<file path="config.mk">
export PLATFORM = asap7
export DESIGN_NAME = add_round_key
export DESIGN_NICKNAME = d
export VERILOG_FILES = /design/src/rtl/add_round_key_pkg.sv /design/src/rtl/rk_skid_buffer.sv /design/src/rtl/add_round_key.sv
export SDC_FILE = /design/constraint.sdc
export NUM_CORES = 1
export LEC_CHECK = 0
export BUFFER_PORTS_ARGS = -buffer_cell BUFx2_ASAP7_75t_R
export CAP_MARGIN = 20
export CORE_UTILIZATION = 45
export CORNER = WC
export DETAILED_ROUTE_END_ITERATION = 8
export GPL_TIMING_DRIVEN = 0
export PLACE_DENSITY = 0.76
export SLEW_MARGIN = 15
export SYNTH_ARGS = -nofsm -noshare
export SYNTH_HDL_FRONTEND = slang
export SYNTH_HIERARCHICAL = 1
export SYNTH_MINIMUM_KEEP_SIZE = 0
export SYNTH_SLANG_ARGS = --single-unit
</file>
<file path="constraint.sdc">
# times in ps, capacitances in fF
create_clock -name clk -period 280 [get_ports clk]
set_input_delay 42 -clock clk [delete_from_list [all_inputs] [get_ports clk]]
set_output_delay 42 -clock clk [all_outputs]
set_load 1 [all_outputs]
</file>
<file path="src/rtl/add_round_key_pkg.sv">
//------------------------------------------------------------------------------
// Module   : add_round_key_pkg
// Purpose  : Shared constants and the elaboration-time width check for the
//            AES AddRoundKey stage.
// Contents : AES_BLOCK_W   - width of a full AES block (128)
//            AES_BYTE_W    - width of one AES byte lane (8)
//            DEFAULT_WIDTH - default state/key width of the stage
//            width_is_byte_aligned() - true when a width is a positive whole
//                                      number of byte lanes
// Revision : 1.0 - initial release
//------------------------------------------------------------------------------
`default_nettype none
`timescale 1ns/1ps

package add_round_key_pkg;

    localparam int AES_BLOCK_W   = 128;
    localparam int AES_BYTE_W    = 8;
    localparam int DEFAULT_WIDTH = 8;

    function automatic bit width_is_byte_aligned(input int w);
        return (w > 0) && ((w % AES_BYTE_W) == 0);
    endfunction

endpackage

`default_nettype wire

</file>
<file path="src/rtl/rk_skid_buffer.sv">
//------------------------------------------------------------------------------
// Module   : rk_skid_buffer
// Purpose  : Two-entry valid/ready skid buffer. A main register drives the
//            output; a skid register catches one extra word so that in_ready
//            can be a pure register output (no combinational path from
//            out_ready). Words leave in acceptance order.
// Ports    : clk       - clock, rising edge
//            rst       - asynchronous active-high reset
//            in_data   - word to store          in_valid  - in_data is valid
//            in_ready  - buffer can accept      out_data  - head word
//            out_valid - out_data is valid      out_ready - head is taken
// Revision : 1.0 - initial release
//------------------------------------------------------------------------------
`default_nettype none
`timescale 1ns/1ps

module rk_skid_buffer #(
    parameter int WIDTH = 8
) (
    input  logic             clk,
    input  logic             rst,
    input  logic [WIDTH-1:0] in_data,
    input  logic             in_valid,
    output logic             in_ready,
    output logic [WIDTH-1:0] out_data,
    output logic             out_valid,
    input  logic             out_ready
);

    logic [WIDTH-1:0] r_main_data;
    logic             r_main_valid;
    logic [WIDTH-1:0] r_skid_data;
    logic             r_skid_valid;
    // Registered ready: held low during reset, rises on the first edge after
    // reset releases, and otherwise mirrors "skid register empty".
    logic             r_ready;

    logic [WIDTH-1:0] w_main_data_n;
    logic             w_main_valid_n;
    logic [WIDTH-1:0] w_skid_data_n;
    logic             w_skid_valid_n;
    logic             w_accept;
    logic             w_xfer;

    assign w_accept = in_valid && r_ready;
    assign w_xfer   = r_main_valid && out_ready;

    always_comb begin
        w_main_data_n  = r_main_data;
        w_main_valid_n = r_main_valid;
        w_skid_data_n  = r_skid_data;
        w_skid_valid_n = r_skid_valid;

        // Head leaves: promote the skid word if there is one.
        if (w_xfer) begin
            if (r_skid_valid) begin
                w_main_data_n  = r_skid_data;
                w_skid_valid_n = 1'b0;
            end else begin
                w_main_valid_n = 1'b0;
            end
        end

        // New word lands in main when main is (or is becoming) free, else in
        // skid. Accept with a full skid cannot happen since r_ready is low.
        if (w_accept) begin
            if (!r_main_valid || (w_xfer && !r_skid_valid)) begin
                w_main_data_n  = in_data;
                w_main_valid_n = 1'b1;
            end else begin
                w_skid_data_n  = in_data;
                w_skid_valid_n = 1'b1;
            end
        end
    end

    always_ff @(posedge clk or posedge rst) begin
        if (rst) begin
            r_main_data  <= '0;
            r_main_valid <= 1'b0;
            r_skid_data  <= '0;
            r_skid_valid <= 1'b0;
            r_ready      <= 1'b0;
        end else begin
            r_main_data  <= w_main_data_n;
            r_main_valid <= w_main_valid_n;
            r_skid_data  <= w_skid_data_n;
            r_skid_valid <= w_skid_valid_n;
            r_ready      <= !w_skid_valid_n;
        end
    end

    assign in_ready  = r_ready;
    assign out_data  = r_main_data;
    assign out_valid = r_main_valid;

endmodule

`default_nettype wire

</file>
<file path="src/rtl/add_round_key.sv">
//------------------------------------------------------------------------------
// Module   : add_round_key
// Purpose  : AES AddRoundKey: state XOR round key. Provides a zero-latency
//            combinational result and a registered copy behind a 2-entry
//            valid/ready skid buffer for pipelined round logic.
// Ports    : clk       - clock, rising edge
//            rst       - asynchronous active-high reset
//            in1       - state word            in2       - round-key word
//            out       - in1 ^ in2 (combinational)
//            in_valid  - in1/in2 carry a transaction
//            in_ready  - stage can accept a transaction (registered)
//            out_q     - registered XOR result
//            out_valid - out_q is valid        out_ready - out_q is taken
// Revision : 1.0 - initial release
//------------------------------------------------------------------------------
`default_nettype none
`timescale 1ns/1ps

module add_round_key
    import add_round_key_pkg::*;
#(
    parameter int WIDTH = DEFAULT_WIDTH
) (
    input  logic             clk,
    input  logic             rst,
    input  logic [WIDTH-1:0] in1,
    input  logic [WIDTH-1:0] in2,
    output logic [WIDTH-1:0] out,
    input  logic             in_valid,
    output logic             in_ready,
    output logic [WIDTH-1:0] out_q,
    output logic             out_valid,
    input  logic             out_ready
);

    // AES operates on whole byte lanes; reject any other width at elaboration.
    if (!width_is_byte_aligned(WIDTH)) begin : g_width_check
        $error("add_round_key: WIDTH must be a positive multiple of 8");
    end

    logic [WIDTH-1:0] w_xor;

    assign w_xor = in1 ^ in2;
    assign out   = w_xor;

    rk_skid_buffer #(
        .WIDTH (WIDTH)
    ) u_skid (
        .clk       (clk),
        .rst       (rst),
        .in_data   (w_xor),
        .in_valid  (in_valid),
        .in_ready  (in_ready),
        .out_data  (out_q),
        .out_valid (out_valid),
        .out_ready (out_ready)
    );

endmodule

`default_nettype wire

</file>
# Word-level counts from Yosys, hierarchy flattened
# Index checks and enable logic that the tools add are counted.
# word_totals
reg_bits	19
wordCells	26
out_inout_bits	18
inputBits	20
# op_classes
n_reduce_logical	8
n_mux	11
bitwise	2
# ops
operator	n
$mux 8	4
$xor 8x8->8	1
$mux 1	7
$logic_and 1x1->1	3
$logic_not 1->1	3
$reduce_and 2->1	1
$logic_or 1x1->1	1
$not 1->1	1

# Depth between registers and ports, before layout
# logic_depth
depth_word	6
depth_mapped	5
depth_no_buf	3

# Hierarchy
# Netlist, hierarchy kept.
# by_module_without_submodules
module	seq_area_each_um2	n_inst	area_per_inst_um2	cells_each
rk_skid_buffer	7.203	1	15.513	99
add_round_key	0.000	1	1.400	8

# Least setup slack after synthesis
# Ideal clock, no wire load.
# synth_timing
path_type	register to register
startpoint	register u_skid.r_main_valid, in the netlist u_skid/out_valid
endpoint	register u_skid.r_skid_data[0]
path_stages_with_launch	5
period_less_slack_ps	318.0
setup_time_ps	34.5
arrival_ps	283.5
n_path_buf	1
slack_ps	-38.0
t_required_ps	245.5
path_cell_list	DFFASRHQNx1 > BUFx12f > AOI21x1 > AND3x1 > OA21x2
# synth_via
elab_chain_cells	5
word_cells_on_any_way	6
classes_between	1 x bitwise; 5 x reduce/logical
# synth_lines
element	line_no	source
from (decl)	rk_skid_buffer.sv:31	logic r_main_valid;
from (signal assigned)	rk_skid_buffer.sv:86	r_main_valid <= w_main_valid_n;
$logic_and 1x1->1	rk_skid_buffer.sv:46	assign w_xfer = r_main_valid && out_ready;
$logic_and 1x1->1	rk_skid_buffer.sv:67	if (!r_main_valid || (w_xfer && !r_skid_valid)) begin
$logic_or 1x1->1 (*)	rk_skid_buffer.sv:67	
$not 1->1 (no line) (*)	--	
$reduce_and 2->1 (no line) (*)	--	
to (signal assigned)	rk_skid_buffer.sv:87	r_skid_data <= w_skid_data_n;
to (decl)	rk_skid_buffer.sv:32	logic [WIDTH-1:0] r_skid_data;
# Every way passes the cells marked *; elsewhere a longest branch is shown, timed or not.
# A chain may end at the register's enable or synchronous reset.

# Worst setup path in the final report
# layout_timing
startpoint	register u_skid.r_main_valid, in the netlist u_skid/out_valid
endpoint	register u_skid.r_skid_data[3]
# Same word-level chain as after synthesis.

==> results.toml <==
[floorplanning]
die_height_um = 8.13
die_area_um2 = 66.1
ios = 38
rows = 22
core_area_um2 = 36.2
start_util_pct = 46.7
chipWidth_um = 8.13

[worst_setup_path]
rrSetupSlack_ps = -33
path_max_fanout = 8
cp.required_ps = 324
startpoint_type = "flop"
critical_path_arrival_ps = 357
critPathKind = "flop to flop"
end_kind = "flop"

[grt]
grt_pass1_wl_um = 535
grt_overflow_total = 0
grt_max_degree = 20
grt_pass1_vias = 1209
grt_use_total_pct = 6.25

[placement]
routabilityCongestion = 0.478
placed_cell_area_um2 = 21.8
numPlacedInstances = 206
post-dp-hpwl_um = 262
port_buffers = 37

[clocking]
cts_buffers = 3
clk_pin_slew_ps = 48
ctsLongestPathBuffers = 2
cts_tree = "built"
htreeDepth = 1
worstSkewPairLatency_ps = 69
clock-root-buffer = "BUFx2"
cts_sinks = 19

[timing]
drv_slew = 0
holdWs_ps = 21.8
tightest_slew_ps = 140
relSlewSlack_pct = 56.2
hold_viol = 0
fin_ws_ps = -32.5
period_needed_ps = 313
grt_setup_unrepaired = "true"
setup_viol_count_final = 21
fin_skew_ps = 8.11
max_freq_mhz = 3200
min_period_over_period_pct = 112

[outcome]
outcome = "finished, violations left"
violations = "negative setup slack"

[synthesis]
synthCells = 107
yosys.area.top_type = "DFFASRHQNx1"
synth.ff_latch_count = 19
yosysWarnings = 33
synth_area_um2 = 16.9
yosys.cell_count.top_type = "INVx1"
synth.area.top_cells = "DFFASRHQNx1 (43%), OA31x2 (10%), XOR2x1 (8.3%)"
synth_top_cell_area_share_pct = 42.6
ys_types = 21
async_flop_share_pct = 100
seq_area_frac_synth_pct = 42.6
ys.flop_type = "DFFASRHQNx1"
netlist_top_cells_count = "INVx1 (21), DFFASRHQNx1 (19), OA21x2 (10)"
avgSynthCellArea_um2 = 0.158

[routing]
drt_iter0_drc = 33
drcViolationCount = 0
routed_wl_um = 334
vias = 1321
ant_nets = 0
wl_per_cell_um = 1.50
drt-pass1-iter-count = 4
vias_per_cell = 5.95

[cells_and_area]
nNetsFinal = 199
layout.cells.non_filler = 222
syn_to_final_growth_pct = 39.1
fin_area_um2 = 23.5
layout-drive-gt1-share_pct = 50.0
n_antenna_cell = 0
final_util_pct = 64.9

[pwr]
p_per_area_nw_per_um2 = 16800
irDropWorstVdd_uv = 5720
p_leak_uw = 0.211

[job]
cap_violations = 0

[hold_path]
hold_class = "primary input to flop"
==> critical path, stage by stage (launching register included) <==
cell and delay [ps]:
DFFASRHQNx1 115, BUFx12 51, AOI21x1 31, AND3x4 57, OA21x2 36
==> per-stage QoR <==
step / TNS [ps] / setup slack, ps / power [µW]
floorplan: -295 / -19.0 / 286
finish: -577 / -32.5 / 396
detailed placement: -549 / -35.3 / 329
global placement: -480 / -30.9 / 326
global route: -699 / -37.8 / 410
CTS: -519 / -29.6 / 389
==> area by class of cell <==
| cell class | instances | area, µm² |
|---|---|---|
| multi-input combinational | 59 | 8.08 |
| clock buffer | 4 | 0.423 |
| inverter | 22 | 1.01 |
| buffer | 6 | 0.816 |
| timing repair buffer | 49 | 3.89 |
| tie | 19 | 0.831 |
| fill | 181 | 12.7 |
| tap | 44 | 1.28 |
| sequential | 19 | 7.20 |
==> flip-flops by register name (all words and copies together) (netlist names) <==
name / cells
u_skid/in_ready: 1
u_skid/out_data: 8
u_skid/out_valid: 1
u_skid/r_skid_data: 8
u_skid/r_skid_valid: 1
==> final timing paths <==
| path | from | end | cells after the start |
|---|---|---|---|
| max | u_skid/out_valid | u_skid/r_skid_data[3] | 4 |
| min | out_ready | u_skid/r_skid_valid | 3 |
| max reg2reg | u_skid/out_valid | u_skid/r_skid_data[3] | 4 |
| min reg2reg | u_skid/r_skid_data[6] | u_skid/r_skid_data[6] | 2 |
| max in group asynchronous | rst | u_skid/out_data[2] | 5 |
| min in group asynchronous | rst | u_skid/out_data[1] | 4 |
==> where the power goes <==
group	leakage, µW	internal (µW)	switching (µW)	total [µW]
clock	0.00707	20.3	19.5	39.8
combinational	0.156	132	100	232
sequential	0.0477	112	11.7	124
==> metal layers <==
metal  wire length (µm)  GRT usage (%)  vias to the layer above
M2                  116           13.0                      694
M7                    0              0                        -
M3                  152           11.7                      112
M1                    -              -                      492
M6                    0              0                        0
M4                   45           3.00                       23
M5                   19           3.28                        0
==> cells in the final DEF, fill, tap and decap left out, drive strengths merged <==
master / Yosys / final
BUF: 6 / 59
OA31: 8 / 8
OR3: 1 / 1
XOR2: 8 / 8
OAI21: 1 / 1
AND3: 2 / 2
OR4: 8 / 8
AO221: 8 / 8
AOI21: 1 / 1
OA21: 10 / 10
AO21: 3 / 3
NAND2: 1 / 1
INV: 22 / 22
AND4: 8 / 8
TIEHI: 1 / 19
DFFASRHQN: 19 / 19
==> kinds of logic (layout without fill, tap and decap cells) <==
kind of cell | Yosys count | in the layout | synth area share (%)
other cells | 1 | 19 | 0.259
flops | 19 | 19 | 42.6
simple gates | 20 | 20 | 11.8
compound gates | 31 | 31 | 27.0
buf+inv | 28 | 81 | 10.1
xor+xnor | 8 | 8 | 8.28
==> timing repair <==
item / in CTS / in global routing
pin swaps: 3 / 3
endpoints found under the hold margin: 0 / 2
endpoints found under the setup margin: 19 / 21
hold buffers: 0 / 2
setup buffers: 5 / 4
resized for setup: 8 / 1
No activity file was read; power rests on OpenSTA's default activity.
